## src/rtl/alu_issue_pkg.sv

```systemverilog
// Shared encodings for the ALU issue stage: opcodes, ALU select codes, FSM states, issue payload.
package alu_issue_pkg;

    localparam int unsigned XLEN  = 32;
    localparam int unsigned SEL_W = 4;
    localparam int unsigned REG_W = 5;

    localparam logic [6:0] OPC_OP     = 7'b0110011;
    localparam logic [6:0] OPC_OP_IMM = 7'b0010011;
    localparam logic [6:0] OPC_LUI    = 7'b0110111;
    localparam logic [6:0] OPC_AUIPC  = 7'b0010111;

    localparam logic [SEL_W-1:0] S_SLL  = 4'b0000;
    localparam logic [SEL_W-1:0] S_SR   = 4'b0001;
    localparam logic [SEL_W-1:0] S_ADD  = 4'b0010;
    localparam logic [SEL_W-1:0] S_AND  = 4'b0011;
    localparam logic [SEL_W-1:0] S_OR   = 4'b0100;
    localparam logic [SEL_W-1:0] S_XOR  = 4'b0101;
    localparam logic [SEL_W-1:0] S_SLT  = 4'b0110;
    localparam logic [SEL_W-1:0] S_MUL  = 4'b0111;
    localparam logic [SEL_W-1:0] S_MULH = 4'b1000;
    localparam logic [SEL_W-1:0] S_DIV  = 4'b1001;
    localparam logic [SEL_W-1:0] S_REM  = 4'b1010;
    localparam logic [SEL_W-1:0] S_SUB  = 4'b1011;

    typedef enum logic {
        ST_RUN  = 1'b0,
        ST_TRAP = 1'b1
    } issue_state_e;

    typedef struct packed {
        logic [XLEN-1:0]  x;
        logic [XLEN-1:0]  y;
        logic [SEL_W-1:0] s;
        logic             un;
        logic [REG_W-1:0] rd;
        logic             wb_en;
    } alu_op_t;

endpackage

```

## src/rtl/alu_decode.sv

```systemverilog
// Combinational RV32 decode of OP / OP-IMM / LUI / AUIPC into ALU operands and select.
module alu_decode
    import alu_issue_pkg::*;
(
    input  logic [XLEN-1:0]  instr,
    input  logic [XLEN-1:0]  pc,
    input  logic [XLEN-1:0]  rs1_data,
    input  logic [XLEN-1:0]  rs2_data,
    output logic [XLEN-1:0]  X,
    output logic [XLEN-1:0]  Y,
    output logic [SEL_W-1:0] S,
    output logic             un,
    output logic [REG_W-1:0] rd,
    output logic             legal
);

    logic [6:0]      w_opcode;
    logic [2:0]      w_funct3;
    logic [6:0]      w_funct7;
    logic [XLEN-1:0] w_imm_i;
    logic [XLEN-1:0] w_shamt;

    assign w_opcode = instr[6:0];
    assign w_funct3 = instr[14:12];
    assign w_funct7 = instr[31:25];
    assign w_imm_i  = {{(XLEN-12){instr[31]}}, instr[31:20]};
    assign w_shamt  = {{(XLEN-5){1'b0}}, instr[24:20]};
    assign rd       = instr[11:7];

    always_comb begin
        X     = rs1_data;
        Y     = rs2_data;
        S     = S_ADD;
        un    = 1'b0;
        legal = 1'b0;
        case (w_opcode)
            OPC_OP: begin
                case (w_funct7)
                    7'b0000000: begin
                        legal = 1'b1;
                        case (w_funct3)
                            3'b000:  S = S_ADD;
                            3'b001:  S = S_SLL;
                            3'b010:  S = S_SLT;
                            3'b011:  begin S = S_SLT; un = 1'b1; end
                            3'b100:  S = S_XOR;
                            3'b101:  begin S = S_SR; un = 1'b1; end
                            3'b110:  S = S_OR;
                            default: S = S_AND;
                        endcase
                    end
                    7'b0100000: begin
                        case (w_funct3)
                            3'b000:  begin S = S_SUB; legal = 1'b1; end
                            3'b101:  begin S = S_SR;  legal = 1'b1; end
                            default: legal = 1'b0;
                        endcase
                    end
                    // Only the signed M-extension subset is supported.
                    7'b0000001: begin
                        case (w_funct3)
                            3'b000:  begin S = S_MUL;  legal = 1'b1; end
                            3'b001:  begin S = S_MULH; legal = 1'b1; end
                            3'b100:  begin S = S_DIV;  legal = 1'b1; end
                            3'b110:  begin S = S_REM;  legal = 1'b1; end
                            default: legal = 1'b0;
                        endcase
                    end
                    default: legal = 1'b0;
                endcase
            end
            OPC_OP_IMM: begin
                Y = w_imm_i;
                case (w_funct3)
                    3'b000: begin S = S_ADD; legal = 1'b1; end
                    3'b010: begin S = S_SLT; legal = 1'b1; end
                    3'b011: begin S = S_SLT; un = 1'b1; legal = 1'b1; end
                    3'b100: begin S = S_XOR; legal = 1'b1; end
                    3'b110: begin S = S_OR;  legal = 1'b1; end
                    3'b111: begin S = S_AND; legal = 1'b1; end
                    3'b001: begin
                        Y     = w_shamt;
                        S     = S_SLL;
                        legal = (w_funct7 == 7'b0000000);
                    end
                    default: begin
                        Y     = w_shamt;
                        S     = S_SR;
                        un    = (w_funct7 == 7'b0000000);
                        legal = (w_funct7 == 7'b0000000) || (w_funct7 == 7'b0100000);
                    end
                endcase
            end
            OPC_LUI: begin
                X     = '0;
                Y     = {instr[31:12], 12'b0};
                legal = 1'b1;
            end
            OPC_AUIPC: begin
                X     = pc;
                Y     = {instr[31:12], 12'b0};
                legal = 1'b1;
            end
            default: legal = 1'b0;
        endcase
    end

endmodule

```

## src/rtl/alu_issue.sv

```systemverilog
// ALU issue stage: one-entry registered skid toward EX, with sticky illegal-instruction trap.
module alu_issue
    import alu_issue_pkg::*;
(
    input  logic             clk,
    input  logic             rst_n,
    input  logic             in_valid,
    output logic             in_ready,
    input  logic [XLEN-1:0]  instr,
    input  logic [XLEN-1:0]  pc,
    input  logic [XLEN-1:0]  rs1_data,
    input  logic [XLEN-1:0]  rs2_data,
    input  logic             flush,
    output logic             out_valid,
    input  logic             out_ready,
    output logic [XLEN-1:0]  X,
    output logic [XLEN-1:0]  Y,
    output logic [SEL_W-1:0] S,
    output logic             un,
    output logic [REG_W-1:0] rd,
    output logic             wb_en,
    output logic             trap,
    output logic [XLEN-1:0]  trap_pc,
    input  logic             trap_ack
);

    issue_state_e     r_state;
    issue_state_e     w_state_nxt;
    logic             r_trap;
    logic [XLEN-1:0]  r_trap_pc;
    logic [XLEN-1:0]  w_trap_pc_nxt;
    logic             r_out_valid;
    alu_op_t          r_op;
    alu_op_t          w_dec;
    logic [XLEN-1:0]  w_x;
    logic [XLEN-1:0]  w_y;
    logic [SEL_W-1:0] w_s;
    logic             w_un;
    logic [REG_W-1:0] w_rd;
    logic             w_legal;
    logic             w_in_fire;
    logic             w_out_fire;

    alu_decode u_decode (
        .instr    (instr),
        .pc       (pc),
        .rs1_data (rs1_data),
        .rs2_data (rs2_data),
        .X        (w_x),
        .Y        (w_y),
        .S        (w_s),
        .un       (w_un),
        .rd       (w_rd),
        .legal    (w_legal)
    );

    assign w_dec      = '{x: w_x, y: w_y, s: w_s, un: w_un, rd: w_rd, wb_en: (w_rd != '0)};
    assign in_ready   = (r_state == ST_RUN) && (!r_out_valid || out_ready) && !flush;
    assign w_in_fire  = in_valid && in_ready;
    assign w_out_fire = r_out_valid && out_ready;

    // Next-state: an accepted illegal instruction traps; only trap_ack leaves TRAP.
    always_comb begin
        w_state_nxt   = r_state;
        w_trap_pc_nxt = r_trap_pc;
        case (r_state)
            ST_RUN: begin
                if (w_in_fire && !w_legal) begin
                    w_state_nxt   = ST_TRAP;
                    w_trap_pc_nxt = pc;
                end
            end
            ST_TRAP: begin
                if (trap_ack) begin
                    w_state_nxt = ST_RUN;
                end
            end
            default: w_state_nxt = ST_RUN;
        endcase
    end

    always_ff @(posedge clk or negedge rst_n) begin
        if (!rst_n) begin
            r_state   <= ST_RUN;
            r_trap    <= 1'b0;
            r_trap_pc <= '0;
        end else begin
            r_state   <= w_state_nxt;
            r_trap    <= (w_state_nxt == ST_TRAP);
            r_trap_pc <= w_trap_pc_nxt;
        end
    end

    // Entry register: illegal instructions never load, flush always empties.
    always_ff @(posedge clk or negedge rst_n) begin
        if (!rst_n) begin
            r_out_valid <= 1'b0;
            r_op        <= '0;
        end else if (flush) begin
            r_out_valid <= 1'b0;
        end else if (w_in_fire && w_legal) begin
            r_out_valid <= 1'b1;
            r_op        <= w_dec;
        end else if (w_out_fire) begin
            r_out_valid <= 1'b0;
        end
    end

    assign out_valid = r_out_valid;
    assign X         = r_op.x;
    assign Y         = r_op.y;
    assign S         = r_op.s;
    assign un        = r_op.un;
    assign rd        = r_op.rd;
    assign wb_en     = r_op.wb_en;
    assign trap      = r_trap;
    assign trap_pc   = r_trap_pc;

endmodule

```

## config.mk

```make
export PLATFORM = ihp-sg13g2
export DESIGN_NAME = alu_issue
export DESIGN_NICKNAME = d
export VERILOG_FILES = /design/src/rtl/alu_issue_pkg.sv /design/src/rtl/alu_decode.sv /design/src/rtl/alu_issue.sv
export SDC_FILE = /design/constraint.sdc
export NUM_CORES = 1
export LEC_CHECK = 0
export ABC_AREA = 1
export BUFFER_PORTS_ARGS = -buffer_cell sg13g2_buf_2
export CAP_MARGIN = 10
export CORE_MARGIN = 17
export CORE_UTILIZATION = 52
export CTS_CLUSTER_SIZE = 7
export DETAILED_ROUTE_END_ITERATION = 10
export PLACE_DENSITY = 0.92
export SYNTH_ARGS = -nofsm -noshare
export SYNTH_HDL_FRONTEND = slang
export SYNTH_HIERARCHICAL = 1
export SYNTH_SLANG_ARGS = --single-unit
export TNS_END_PERCENT = 20
```

## constraint.sdc

```tcl
create_clock -name clk -period 3.1 [get_ports clk]
set_input_delay 0.31 -clock clk [delete_from_list [all_inputs] [get_ports clk]]
set_output_delay 0.31 -clock clk [all_outputs]
set_load 0.02 [all_outputs]
```

Yosys cells after proc, flatten, opt, wreduce, memory -nomap -nowiden
Cells that the tools add are included.
Cells by class
  reductions and logical operators: 24
  multiplexer cells: 24
  equality and inequality tests: 13
  bitwise gates (word level): 2
Operators by type and width (count)
  32-bit case mux with 2 select lines: 2
  3-bit case mux with 6 select lines: 2
  32-bit 2-to-1 mux: 1
  7-bit by 6-bit equality test with 1-bit output, second input constant: 3
  4-bit case mux with 2 select lines: 2
  4-bit case mux with 4 select lines: 1
  7-bit by 5-bit equality test with 1-bit output, second input constant: 2
  3-bit equality test, second input constant: 4
  4-bit case mux with 3 select lines: 1
  6-bit OR reduction: 2
  1-bit 2-to-1 mux: 9
  1-bit case mux with 2 select lines: 4
  2-bit OR reduction: 4
  7-bit by 1-bit equality test with 1-bit output, second input constant: 1
  7-bit logical NOT: 1
  3-bit by 2-bit equality test with 1-bit output, second input constant: 2
  1-bit logical AND: 6
  1-bit case mux with 3 select lines: 2
  5-bit nonzero test: 1
  2-bit AND reduction: 2
  4-bit OR reduction: 1
  3-bit by 1-bit equality test with 1-bit output, second input constant: 1
  1-bit logical NOT: 3
  3-bit logical NOT: 1
  other kinds (3): 5
Word-level totals
  register bits: 109
  logic and storage cells: 72

Depth between registers and ports, before layout
Gate-level depths: netlist of the first run.
  depth after elaboration: 9
  gate-level depth with buffers: 15

Hierarchy
The synthesis of the first run kept the hierarchy.
By module, submodules not included
  alu_issue: cells an instance 482, area each 8730.9 um2, times used 1
  alu_decode: cells an instance 282, area each 2199.0 um2, times used 1

Worst setup path after synthesis of the first run
No wires, ideal clock.
  path type: input-to-reg
  start point: in instr[6]
  end point: reg r_op, in the netlist X[0]
  buffers on the path: 4
  required time: 2.980 ns
  setup slack: 1.497 ns
  data arrival time: 1.483 ns
  stages: 14
  cell sequence: nor3_2 -> nand2_2 -> nor2_2 -> nor2_2 -> inv_2 -> o21ai_1 -> nand2_1 -> buf_4 -> nand4_1 -> buf_2 -> buf_8 -> buf_8 -> nand2_1 -> nand2_1
On the way
  longest elaborated chain between the ends: 5
RTL lines
  start, declared: RTL line alu_issue.sv:9  | input logic [XLEN-1:0] instr,
  7-bit by 6-bit equality test with 1-bit output / 7-bit by 5-bit equality test with 1-bit output (equally long branches): RTL line alu_decode.sv:36  | case (w_opcode)
  2-bit OR reduction (no source line)
  1-bit case mux with 3 select lines *: RTL line alu_decode.sv:36
  named net w_legal: RTL line alu_issue.sv:40  | logic w_legal;
  1-bit logical AND *: RTL line alu_issue.sv:101  | end else if (w_in_fire && w_legal) begin
  2-bit AND reduction (no source line) *
  end signal, assigned: RTL line alu_issue.sv:103  | r_op <= w_dec;
  end, declared: RTL line alu_issue.sv:33  | alu_op_t r_op;
The timed path passes the listed nets; every way through them passes the cells marked *.
A chain may end at the register's enable or synchronous reset.

Final worst setup path of the first run
  start point: in instr[4]
  end point: reg r_op, in the netlist Y[0]
Same word-level chain as after synthesis.

==> results of run 1 <==
worst paths after layout:
path / from / to / slack [ns] / cells past startpoint
max: instr[4] / Y[0] / 1.14 / 15
min: trap_ack / trap / 0.15 / 2
max reg2reg: trap / Y[10] / 1.61 / 9
min reg2reg: X[15] / X[15] / 0.29 / 2
max in group asynchronous: rst_n / X[31] / 2.10 / 4
min in group asynchronous: rst_n / X[8] / 0.28 / 1
sequential cells by signal (all words and copies together), names as in the netlist:
register,count
S,4
X,32
Y,32
out_valid,1
rd,5
trap,1
trap_pc,32
un,1
wb_en,1
layer usage:
layer | up-vias | global-route usage
Metal5 | - | 0
Metal4 | 0 | 0.00253
Metal3 | 191 | 0.176
Metal2 | 2758 | 0.283
Metal1 | 3079 | -
logic make-up (layout without fill, tap and decap cells):
| kind of cell | count (synthesis) | in the layout | share of synthesized area |
|---|---|---|---|
| and+or+nand+nor | 483 | 483 | 0.349 |
| buffers and inverters | 114 | 403 | 0.114 |
| DFF | 109 | 109 | 0.489 |
| AOI/OAI and AO/OA | 57 | 57 | 0.0475 |
| xor gates and xnor gates | 1 | 1 | 0.00133 |
worst max-delay path, cell delays in order:
cell	delay (ns)
sg13g2_buf_2	0.07
sg13g2_inv_2	0.03
sg13g2_nor3_2	0.10
sg13g2_nand2_2	0.11
sg13g2_nor2_2	0.19
sg13g2_nor2_2	0.14
sg13g2_inv_2	0.10
sg13g2_o21ai_1	0.07
sg13g2_nand2_1	0.10
sg13g2_buf_1	0.18
sg13g2_buf_1	0.19
sg13g2_buf_1	0.18
sg13g2_buf_1	0.19
sg13g2_nand3_1	0.11
sg13g2_nand2_1	0.05
metrics by stage:
| step | std cells | total power, mW | instance area [um^2] | util |
|---|---|---|---|---|
| 4_1_cts | 1053 | 3.86 | 13600 | 0.672 |
| 3_5_place_dp | 1033 | 2.68 | 12800 | 0.634 |
| 5_1_grt | 1053 | 3.96 | 13600 | 0.672 |
| 2_1_floorplan | 764 | 2.44 | 10900 | - |
| 6_report | 1053 | 3.84 | 13600 | 0.672 |
| 3_3_place_gp | 1033 | 2.67 | 12800 | 0.634 |
power by group:
part	internal, mW	switching, mW
Clock	0.775	0.404
Sequential	2.11	0.0580
Combinational	0.200	0.292
Total	3.09	0.754
final cells by class:
type / instances / area share
inverters: 60 / 0.0249
multi-input cells: 541 / 0.320
clock inverters: 3 / 0.00120
clock buffers: 17 / 0.0552
flip-flops and latches: 109 / 0.393
repair buffers: 323 / 0.205
cells in the final DEF (no fill, tap or decap):
cell             count
sg13g2_buf_8         1
sg13g2_nand2_1     317
sg13g2_inv_2         3
sg13g2_dfrbpq_1    109
sg13g2_buf_2       244
sg13g2_a21oi_1       8
sg13g2_nand4_1       2
sg13g2_xor2_1        1
sg13g2_nor2_1       14
sg13g2_nor2b_2       1
sg13g2_nand2b_1      3
sg13g2_nor2_2        3
sg13g2_o21ai_1      48
sg13g2_a22oi_1       1
sg13g2_nand2_2       6
sg13g2_buf_1        79
sg13g2_nor2b_1       1
sg13g2_inv_1        59
sg13g2_nor3_2        1
sg13g2_nand3_1     131
sg13g2_buf_16       16
sg13g2_nor3_1        4
sg13g2_inv_4         1
==> insert_results.sql, run 1 <==
INSERT INTO impl_metrics (metric_group, metric, value, unit) VALUES
('logic_synthesis', 'top_post_synthesis_cells_by_area', 'sg13g2_dfrbpq_1, sg13g2_nand2_1, sg13g2_nand3_1', ''),
('placement', 'dp_worst_setup_slack', '0.824', 'ns'),
('timing', 'slew_headroom', '0.822', ''),
('power', 'vdd_drop_max', '5.52', 'mV'),
('logic_synthesis', 'yosysTopAreaCell', 'sg13g2_dfrbpq_1', ''),
('timing', 'maxSlewViolCount', '0', ''),
('run', 'cap_violations', '0', ''),
('power', 'power_per_cell_area', '283', 'nW/um^2'),
('floorplan', 'core_area', '20200', 'um^2'),
('cells_and_area', 'nFillCells', '1010', ''),
('timing', 'timing.fmax', '511', 'MHz'),
('run_status', 'violations', 'fanout limit', ''),
('cells_and_area', 'antenna-diode-count', '0', ''),
('detailed_routing', 'route.detailed.vias_per_inst', '5.72', ''),
('cells_and_area', 'sequential_cell_area', '5340', 'um^2'),
('detailed_routing', 'wire_per_inst', '25.8', 'um'),
('clock_tree', 'clk_path_buf_depth', '2', ''),
('clock_tree', 'total_cts_buffers', '17', ''),
('logic_synthesis', 'synth_top_cells_by_count', 'sg13g2_nand2_1, sg13g2_nand3_1, sg13g2_dfrbpq_1', ''),
('min_path', 'min-delay-path-class', 'input port to flop', ''),
('logic_synthesis', 'synth_flop_cell', 'sg13g2_dfrbpq_1', ''),
('global_routing', 'grt_pass1_wl', '40.8', 'mm'),
('cells_and_area', 'finalNetCount', '1186', ''),
('timing', 'timing.final.ws_setup', '1.14', 'ns'),
('logic_synthesis', 'postSynthAreaPerCell', '14.3', 'um^2'),
('floorplan', 'well_tap_count', '0', ''),
('clock_tree', 'hold_buffers', '0', ''),
('clock_tree', 'cts.root.buffer_cell', 'sg13g2_buf_8', ''),
('floorplan', 'chipWidth', '179', 'um'),
('floorplan', 'area_of_the_die', '32000', 'um^2'),
('worst_setup_path', 'critical_path_arrival', '2.13', 'ns'),
('global_routing', 'grt_pass1_vias', '5984', ''),
('logic_synthesis', 'netlist_instances', '764', ''),
('worst_setup_path', 'crit_fanout', '8', ''),
('detailed_routing', 'vias', '6028', ''),
('detailed_routing', 'route.antenna.remaining_nets', '0', ''),
('logic_synthesis', 'yosys.cell_types.count', '24', ''),
('clock_tree', 'clock_tree_from_tritoncts', 'built', ''),
('floorplan', 'ioPinCount', '244', ''),
('timing', 'drv_fanout', '1', ''),
('detailed_routing', 'drt-metal2-wl', '14.1', 'mm'),
('clock_tree', 'cts-htree-levels', '4', ''),
('detailed_routing', 'routed-wl-metal3', '11.9', 'mm'),
('logic_synthesis', 'yosysTopAreaCellShare', '0.489', ''),
('worst_setup_path', 'required', '3.27', 'ns'),
('cells_and_area', 'area.growth.synth_to_final', '24.2', '%'),
('clock_tree', 'worst_skew_pair.late_latency', '0.29', 'ns'),
('clock_tree', 'cts.repair_timing.setup_buffer_count', '0', ''),
('placement', 'detailed_place_hpwl', '22.4', 'mm'),
('worst_setup_path', 'cp-end-kind', 'flop', ''),
('worst_setup_path', 'setup.worst_path.start_class', 'input port', ''),
('power', 'static-leakage-power', '507', 'nW'),
('timing', 'post_route_skew', '0.00430', 'ns'),
('timing', 'finalSetupViolations', '0', ''),
('worst_setup_path', 'crit_type', 'input port to flop', ''),
('cells_and_area', 'layout-drive-gt1-share', '0.262', ''),
('detailed_routing', 'drtPass1Iterations', '6', ''),
('timing', 'tightest_slew', '0.447', 'ns'),
('clock_tree', 'worst_setup_hold_path_clk_slew', '0.03', 'ns'),
('global_routing', 'pin_count_of_the_biggest_net_entering_global_routing', '17', ''),
('detailed_routing', 'dr.max_layer_used', 'Metal4', ''),
('timing', 'fin_worst_hold_slack', '0.155', 'ns'),
('logic_synthesis', 'synth-seq-area-share', '0.489', ''),
('placement', 'placement.io_buffers', '243', ''),
('run_status', 'status', 'complete, but fails checks', ''),
('placement', 'globalplace.congestion', '0.586', ''),
('timing', 'rsz0062_at_grt', 'no', ''),
('logic_synthesis', 'synthesis.area', '10900', 'um^2'),
('detailed_routing', 'detailedRoute.firstIterationViolations', '410', ''),
('logic_synthesis', 'yosysMostFrequentCell', 'sg13g2_nand2_1', ''),
('detailed_routing', 'routed-wl-metal4', '1.21', 'mm');
Note: power is estimated with default switching activity, not from simulation.
==> run 2: changes to the inputs <==
--- a/config.mk
+++ b/config.mk
@@ -9,10 +9,10 @@
 export BUFFER_PORTS_ARGS = -buffer_cell sg13g2_buf_2
 export CAP_MARGIN = 10
 export CORE_MARGIN = 17
-export CORE_UTILIZATION = 52
+export CORE_UTILIZATION = 51
 export CTS_CLUSTER_SIZE = 7
 export DETAILED_ROUTE_END_ITERATION = 10
-export PLACE_DENSITY = 0.92
+export PLACE_DENSITY = 0.91
 export SYNTH_ARGS = -nofsm -noshare
 export SYNTH_HDL_FRONTEND = slang
 export SYNTH_HIERARCHICAL = 1
==> constraint.sdc (replaced) <==
create_clock -name clk -period 1.95 [get_ports clk]
set_input_delay 0.195 -clock clk [delete_from_list [all_inputs] [get_ports clk]]
set_output_delay 0.195 -clock clk [all_outputs]
set_load 0.02 [all_outputs]
==> run 2 against run 1 <==
The flow still finishes with violations (fanout limit). Global-route usage fell by 0.12 points. Clock power rose by 57%. Routed wire length rose by 0.70%. Worst hold slack got worse by 0.11 ns. Final cell count rose by 1.2%. Critical path type unchanged. Critical endpoint is now Y[4]. Largest cell class unchanged.
==> insert_results.sql, run 2 (synthesis results as in run 1) <==
INSERT INTO impl_metrics (metric_group, metric, value, unit) VALUES
('global_routing', 'grt_remaining_overflow', '0', ''),
('global_routing', 'groute.layer.metal3.usage', '0.173', ''),
('run', 'cap_violations', '0', ''),
('clock_tree', 'cts.root.buffer_cell', 'sg13g2_buf_8', ''),
('run_status', 'status', 'complete, but fails checks', ''),
('global_routing', 'busiest_layer', 'Metal2', ''),
('worst_setup_path', 'worst_path_max_delay_cell', 'sg13g2_buf_1', ''),
('worst_setup_path', 'timing.critical_path.cells', 'buf_2 > nor2_1 > nand2_1 > nor3_1 > nand2_1 > nand3_1 > nand2_1 > nand2_1 > buf_1 > buf_1 > buf_1 > nand3_1 > nand2_1', ''),
('timing', 'final_period_minus_worst_setup_slack', '1.61', 'ns'),
('detailed_routing', 'vias', '6055', ''),
('global_routing', 'antenna_found_initial', '0', ''),
('placement', 'place_inst', '1046', ''),
('clock_tree', 'post_cts_resize_count', '0', ''),
('clock_tree', 'worst_setup_hold_path_clk_slew', '0.03', 'ns'),
('power', 'static-leakage-power', '548', 'nW'),
('clock_tree', 'clk_path_buf_depth', '2', ''),
('global_routing', 'grt_pass1_vias', '6052', ''),
('cells_and_area', 'area.growth.synth_to_final', '25.3', '%'),
('worst_setup_path', 'cp-end-kind', 'flop', ''),
('global_routing', 'grtUsagemetal4', '0.00576', ''),
('timing', 'fin_worst_hold_slack', '0.0405', 'ns'),
('clock_tree', 'num_clock_sinks', '109', ''),
('global_routing', 'pin_count_of_the_biggest_net_entering_global_routing', '17', ''),
('power', 'power.share.combinational', '0.129', ''),
('clock_tree', 'hold_buffers', '0', ''),
('timing', 'slew_headroom', '0.877', ''),
('worst_setup_path', 'setup.worst_path.start_class', 'input port', ''),
('worst_setup_path', 'crit_type', 'input port to flop', ''),
('cells_and_area', 'final_cell_mix', 'sg13g2_nand2_1, sg13g2_buf_2, sg13g2_nand3_1', ''),
('min_path', 'worstHoldStart', 'trap_ack', ''),
('timing', 'period_share', '0.825', ''),
('clock_tree', 'cts-htree-levels', '4', ''),
('timing', 'timing.setup.tns', '0', 'ns'),
('floorplan', 'die_height', '180', 'um'),
('power', 'power.switching_fraction', '0.193', ''),
('worst_setup_path', 'critical_path_arrival', '1.79', 'ns'),
('floorplan', 'initial_core_util', '0.521', ''),
('cells_and_area', 'mostFrequentLayoutCell', 'sg13g2_nand2_1', ''),
('cells_and_area', 'layout.cells.non_filler', '1066', ''),
('clock_tree', 'cts.repair_timing.setup_buffer_count', '0', ''),
('floorplan', 'core_area', '21000', 'um^2'),
('worst_setup_path', 'required', '2.13', 'ns'),
('worst_setup_path', 'cpMostUsedCell', 'sg13g2_nand2_1', ''),
('global_routing', 'globalRoutemetal2Util', '0.280', ''),
('power', 'seq_power_share', '0.566', ''),
('timing', 'rsz0062_at_grt', 'no', ''),
('detailed_routing', 'route.antenna.remaining_nets', '0', ''),
('cells_and_area', 'antenna-diode-count', '0', ''),
('timing', 'maxSlewViolCount', '0', ''),
('run_status', 'violations', 'fanout limit', ''),
('detailed_routing', 'detailedRoute.firstIterationViolations', '452', ''),
('floorplan', 'ioPinCount', '244', ''),
('detailed_routing', 'route.detailed.vias_per_inst', '5.68', ''),
('placement', 'globalplace.congestion', '0.597', ''),
('power', 'p_sw', '1.18', 'mW'),
('worst_setup_path', 'crit_path_start', 'instr[26]', ''),
('worst_setup_path', 'worst_path_largest_cell_delay', '0.21', 'ns'),
('min_path', 'min-delay-path-class', 'input port to flop', ''),
('timing', 'finalSetupViolations', '0', ''),
('clock_tree', 'clock_tree_from_tritoncts', 'built', ''),
('detailed_routing', 'drt_drc_violations_left', '0', ''),
('power', 'intPower', '4.92', 'mW'),
('global_routing', 'track_usage', '0.111', ''),
('power', 'report.power.total', '6.09', 'mW'),
('cells_and_area', 'layout-drive-gt1-share', '0.265', ''),
('cells_and_area', 'nFillCells', '1055', ''),
('global_routing', 'grt_pass1_wl', '41.7', 'mm'),
('detailed_routing', 'wire_per_inst', '25.7', 'um'),
('clock_tree', 'worst_skew_pair.late_latency', '0.30', 'ns'),
('power', 'clk_pwr_share', '0.304', ''),
('floorplan', 'chipWidth', '180', 'um'),
('power', 'vdd_drop_max', '7.10', 'mV'),
('detailed_routing', 'total_wirelength_of_the_detailed_routed_design', '27.4', 'mm'),
('placement', 'placement.io_buffers', '243', ''),
('timing', 'drv_fanout', '1', ''),
('timing', 'post_route_skew', '0.00515', 'ns'),
('worst_setup_path', 'path_delay_family', 'simple AND/OR/NAND/NOR gates', ''),
('timing', 'timing.fmax', '622', 'MHz'),
('cells_and_area', 'finalNetCount', '1199', ''),
('power', 'power_per_cell_area', '445', 'nW/um^2'),
('worst_setup_path', 'critical_path.n_buffers_inverters', '4', ''),
('clock_tree', 'total_cts_buffers', '17', ''),
('worst_setup_path', 'crit_fanout', '8', ''),
('placement', 'detailed_place_hpwl', '22.6', 'mm'),
('timing', 'tightest_slew', '0.309', 'ns'),
('floorplan', 'well_tap_count', '0', ''),
('floorplan', 'area_of_the_die', '32500', 'um^2'),
('floorplan', 'core.rowCount', '38', ''),
('detailed_routing', 'drtPass1Iterations', '4', ''),
('timing', 'finalHoldViolations', '0', ''),
('worst_setup_path', 'rr_startpoint', 'trap', '');
-- run 2: cell count changes in the layout (fill, tap and decap cells not counted), sizes merged --
| cell | before | now |
|---|---|---|
| buf | 340 | 353 |
-- run 2: final timing paths --
check | to | cells past startpoint | slack, ns
setup / recovery | Y[4] | 13 | 0.34
hold / removal | trap | 2 | 0.04
setup reg to reg | Y[4] | 8 | 0.57
hold reg to reg | trap_pc[5] | 2 | 0.29
max in group asynchronous | X[27] | 4 | 1.18
min in group asynchronous | Y[23] | 1 | 0.16
-- run 2: metrics by stage --
| step | util | worst slack, ns | cell area (um^2) |
|---|---|---|---|
| 6_report | 0.654 | 0.341 | 13700 |
| 4_1_cts | 0.654 | 0.372 | 13700 |
| 5_1_grt | 0.654 | 0.221 | 13700 |
| 3_3_place_gp | 0.617 | 0.137 | 12900 |
| 3_5_place_dp | 0.617 | 0.0459 | 12900 |
| 2_1_floorplan | - | 0.462 | 10900 |
-- run 2: worst reg2reg max path: stages (launching register included) --
cell	delay, ns
sg13g2_dfrbpq_1	0.20
sg13g2_nor2_2	0.09
sg13g2_nand2_2	0.07
sg13g2_nor2b_2	0.20
sg13g2_buf_1	0.21
sg13g2_buf_1	0.16
sg13g2_buf_1	0.16
sg13g2_nand3_1	0.11
sg13g2_nand2_1	0.05
-- run 2: layout make-up --
class	instances	area, um^2	share of cell area
Clock buffer	17	749	0.0547
Clock inverter	3	16.3	0.00119
Inverter	60	337	0.0246
Multi-Input combinational cell	541	4350	0.317
Sequential cell	109	5340	0.390
Timing Repair Buffer	336	2910	0.213
-- run 2: power by group through the flow --
stage / Sequential (mW) / Clock (mW) / Combinational [mW]
after floorplan: 3.60 / 0 / 0.267
after global placement: 3.47 / 0 / 0.768
after detailed placement: 3.48 / 0 / 0.787
after CTS: 3.45 / 1.88 / 0.792
after global routing: 3.47 / 1.96 / 0.854
final: 3.45 / 1.85 / 0.789
-- run 2: per-layer routing --
layer	vias to the layer above	wire [um]
Metal3	244	12100
Metal1	3111	-
Metal2	2700	13700
Metal5	-	0
Metal4	0	1640
==> run 3: changes to the inputs <==
==> constraint.sdc (replaced) <==
create_clock -name clk -period 1.6 [get_ports clk]
set_input_delay 0.16 -clock clk [delete_from_list [all_inputs] [get_ports clk]]
set_output_delay 0.16 -clock clk [all_outputs]
set_load 0.02 [all_outputs]
==> run 3 against run 2 <==
The flow still finishes with violations (fanout limit). Sequential share of layout area fell by 0.47 points. Cell area rose by 1.2%. Critical path depth unchanged. Sequential power is 22% higher. Critical path type unchanged. Largest power group unchanged. Utilization grew 0.80 points. Highest routed layer is now Metal5.
==> insert_results.sql, run 3 (synthesis results as in run 1) <==
INSERT INTO impl_metrics (metric_group, metric, value, unit) VALUES
('floorplan', 'well_tap_count', '0', ''),
('placement', 'placed_cell_area', '13100', 'um^2'),
('floorplan', 'die_height', '180', 'um'),
('power', 'vdd_drop_max', '8.65', 'mV'),
('detailed_routing', 'drt-metal2-wl', '14.1', 'mm'),
('worst_setup_path', 'setup.worst_path.start_class', 'input port', ''),
('cells_and_area', 'finalNetCount', '1215', ''),
('detailed_routing', 'route.antenna.remaining_nets', '0', ''),
('timing', 'period_share', '0.849', ''),
('timing', 'slew_headroom', '0.907', ''),
('floorplan', 'initial_core_util', '0.521', ''),
('power', 'seq_power_share', '0.562', ''),
('min_path', 'worst_hold_path.endpoint', 'trap', ''),
('floorplan', 'core_area', '21000', 'um^2'),
('worst_setup_path', 'capture_point_of_the_worst_reg_to_reg_path', 'X[12]', ''),
('timing', 'timing.final.ws_setup', '0.242', 'ns'),
('detailed_routing', 'routed-wl-metal3', '12.5', 'mm'),
('power', 'static-leakage-power', '533', 'nW'),
('floorplan', 'chipWidth', '180', 'um'),
('worst_setup_path', 'worst_r2r_path_depth', '8', ''),
('cells_and_area', 'nFillCells', '1076', ''),
('detailed_routing', 'total_wirelength_of_the_detailed_routed_design', '28.4', 'mm'),
('floorplan', 'core.rowCount', '38', ''),
('worst_setup_path', 'critical_path_arrival', '1.53', 'ns'),
('detailed_routing', 'vias', '6172', ''),
('floorplan', 'area_of_the_die', '32500', 'um^2'),
('global_routing', 'pin_count_of_the_biggest_net_entering_global_routing', '17', ''),
('global_routing', 'grt_pass1_vias', '6261', ''),
('worst_setup_path', 'required', '1.77', 'ns'),
('detailed_routing', 'wire_per_inst', '26.3', 'um'),
('placement', 'placement.io_buffers', '243', ''),
('worst_setup_path', 'cp-end-kind', 'flop', ''),
('detailed_routing', 'detailedRoute.firstIterationViolations', '417', ''),
('clock_tree', 'clock_tree_from_tritoncts', 'built', ''),
('clock_tree', 'cts.root.buffer_cell', 'sg13g2_buf_8', ''),
('run', 'cap_violations', '0', ''),
('clock_tree', 'num_clock_sinks', '109', ''),
('timing', 'finalSetupViolations', '0', ''),
('clock_tree', 'worst_skew_pair.late_latency', '0.30', 'ns'),
('global_routing', 'grt_pass1_wl', '43.2', 'mm'),
('worst_setup_path', 'rr_startpoint', 'trap', ''),
('timing', 'fin_worst_hold_slack', '0.0187', 'ns'),
('timing', 'timing.fmax', '736', 'MHz'),
('clock_tree', 'clk_path_buf_depth', '2', ''),
('min_path', 'min-delay-path-class', 'input port to flop', ''),
('clock_tree', 'total_cts_buffers', '17', ''),
('floorplan', 'ioPinCount', '244', ''),
('clock_tree', 'cts-htree-levels', '4', ''),
('min_path', 'hold_depth', '2', ''),
('clock_tree', 'worst_setup_hold_path_clk_slew', '0.03', 'ns'),
('power', 'clk_pwr_share', '0.307', ''),
('global_routing', 'track_usage', '0.115', ''),
('clock_tree', 'post_cts_resize_count', '0', ''),
('power', 'intPower', '6.00', 'mW'),
('global_routing', 'grt_remaining_overflow', '0', ''),
('placement', 'globalplace.congestion', '0.590', ''),
('placement', 'detailed_place_hpwl', '23.1', 'mm'),
('cells_and_area', 'final_cell_mix', 'sg13g2_nand2_1, sg13g2_buf_2, sg13g2_nand3_1', ''),
('power', 'power.switching_fraction', '0.199', ''),
('timing', 'tightest_slew', '0.234', 'ns'),
('global_routing', 'antenna_found_initial', '0', ''),
('power', 'p_sw', '1.49', 'mW'),
('detailed_routing', 'drt_drc_violations_left', '0', ''),
('timing', 'maxSlewViolCount', '0', ''),
('power', 'power_per_cell_area', '540', 'nW/um^2'),
('detailed_routing', 'route.detailed.vias_per_inst', '5.70', ''),
('timing', 'drv_fanout', '1', ''),
('cells_and_area', 'area.growth.synth_to_final', '26.9', '%'),
('timing', 'finalHoldViolations', '0', ''),
('worst_setup_path', 'reg2reg_setup_slack', '0.27', 'ns'),
('detailed_routing', 'routed-wl-metal4', '1.75', 'mm'),
('cells_and_area', 'layout-drive-gt1-share', '0.271', ''),
('timing', 'rsz0062_at_grt', 'no', ''),
('detailed_routing', 'drtPass1Iterations', '4', ''),
('detailed_routing', 'dr.max_layer_used', 'Metal5', ''),
('timing', 'post_route_skew', '0.00982', 'ns'),
('timing', 'final_period_minus_worst_setup_slack', '1.36', 'ns'),
('cells_and_area', 'final_area', '13900', 'um^2'),
('placement', 'dp_worst_setup_slack', '-0.0708', 'ns'),
('run_status', 'violations', 'fanout limit', ''),
('worst_setup_path', 'crit_type', 'input port to flop', ''),
('cells_and_area', 'mostFrequentLayoutCell', 'sg13g2_nand2_1', ''),
('cells_and_area', 'antenna-diode-count', '0', ''),
('clock_tree', 'cts.repair_timing.setup_buffer_count', '0', ''),
('min_path', 'worstHoldStart', 'trap_ack', ''),
('clock_tree', 'hold_buffers', '0', ''),
('run_status', 'status', 'complete, but fails checks', ''),
('power', 'power.share.combinational', '0.130', ''),
('worst_setup_path', 'crit_fanout', '8', '');
run 3: cell count changes in the layout (fill, tap and decap cells not counted):
cell and change:
sg13g2_buf_1 +5, sg13g2_buf_4 +3, sg13g2_buf_2 +7, sg13g2_buf_8 +1
run 3: layout make-up:
cell class	count	area (um^2)	share of cell area
inverters	60	337	0.0243
multi-input cells	541	4350	0.313
repair buffers	352	3080	0.222
flip-flops and latches	109	5340	0.385
clock inverters	3	16.3	0.00118
clock buffers	17	749	0.0540
run 3: power by group through the flow:
| stage | clock, mW | combinational (mW) | sequential (mW) |
|---|---|---|---|
| 3_3_place_gp | 0 | 0.941 | 4.23 |
| 5_1_grt | 2.42 | 1.06 | 4.23 |
| 3_5_place_dp | 0 | 0.972 | 4.24 |
| 2_1_floorplan | 0 | 0.325 | 4.39 |
| 4_1_cts | 2.33 | 0.979 | 4.21 |
| 6_report | 2.30 | 0.977 | 4.21 |
run 3: through the flow:
stage | util | cells | TNS (ns) | power (mW)
finish | 0.662 | 1082 | 0 | 7.49
global route | 0.662 | 1082 | 0 | 7.71
CTS | 0.662 | 1082 | 0 | 7.52
detailed placement | 0.625 | 1062 | -1.61 | 5.21
global placement | 0.625 | 1062 | -0.0351 | 5.17
floorplan | - | 764 | 0 | 4.72
run 3: critical path, stage by stage:
cell and delay (ns):
sg13g2_buf_2 0.07, sg13g2_nor2_1 0.06, sg13g2_nand2_1 0.15, sg13g2_nor3_1 0.17, sg13g2_nand2_1 0.10, sg13g2_nand3_1 0.06, sg13g2_nand2_1 0.05, sg13g2_nand2_1 0.11
sg13g2_nand4_1 0.18, sg13g2_buf_4 0.14, sg13g2_buf_1 0.14, sg13g2_nand2_1 0.07, sg13g2_nand2_1 0.08
run 3: worst max-delay path by stage:
stage / from / slack, ns / cells after the start / end
floorplan: instr[6] / 0.15 / 14 / X[0]
global placement: instr[2] / -0.006 / 13 / trap_pc[3]
detailed placement: instr[0] / -0.07 / 14 / trap_pc[8]
CTS: instr[0] / 0.24 / 14 / trap_pc[25]
global route: instr[26] / 0.09 / 14 / trap_pc[8]
finish: instr[26] / 0.24 / 13 / X[12]
run 3: metal layers:
| metal | track usage | vias to the layer above |
|---|---|---|
| Metal1 | - | 3130 |
| Metal2 | 0.286 | 2786 |
| Metal3 | 0.181 | 249 |
| Metal4 | 0.00686 | 7 |
| Metal5 | 0 | - |
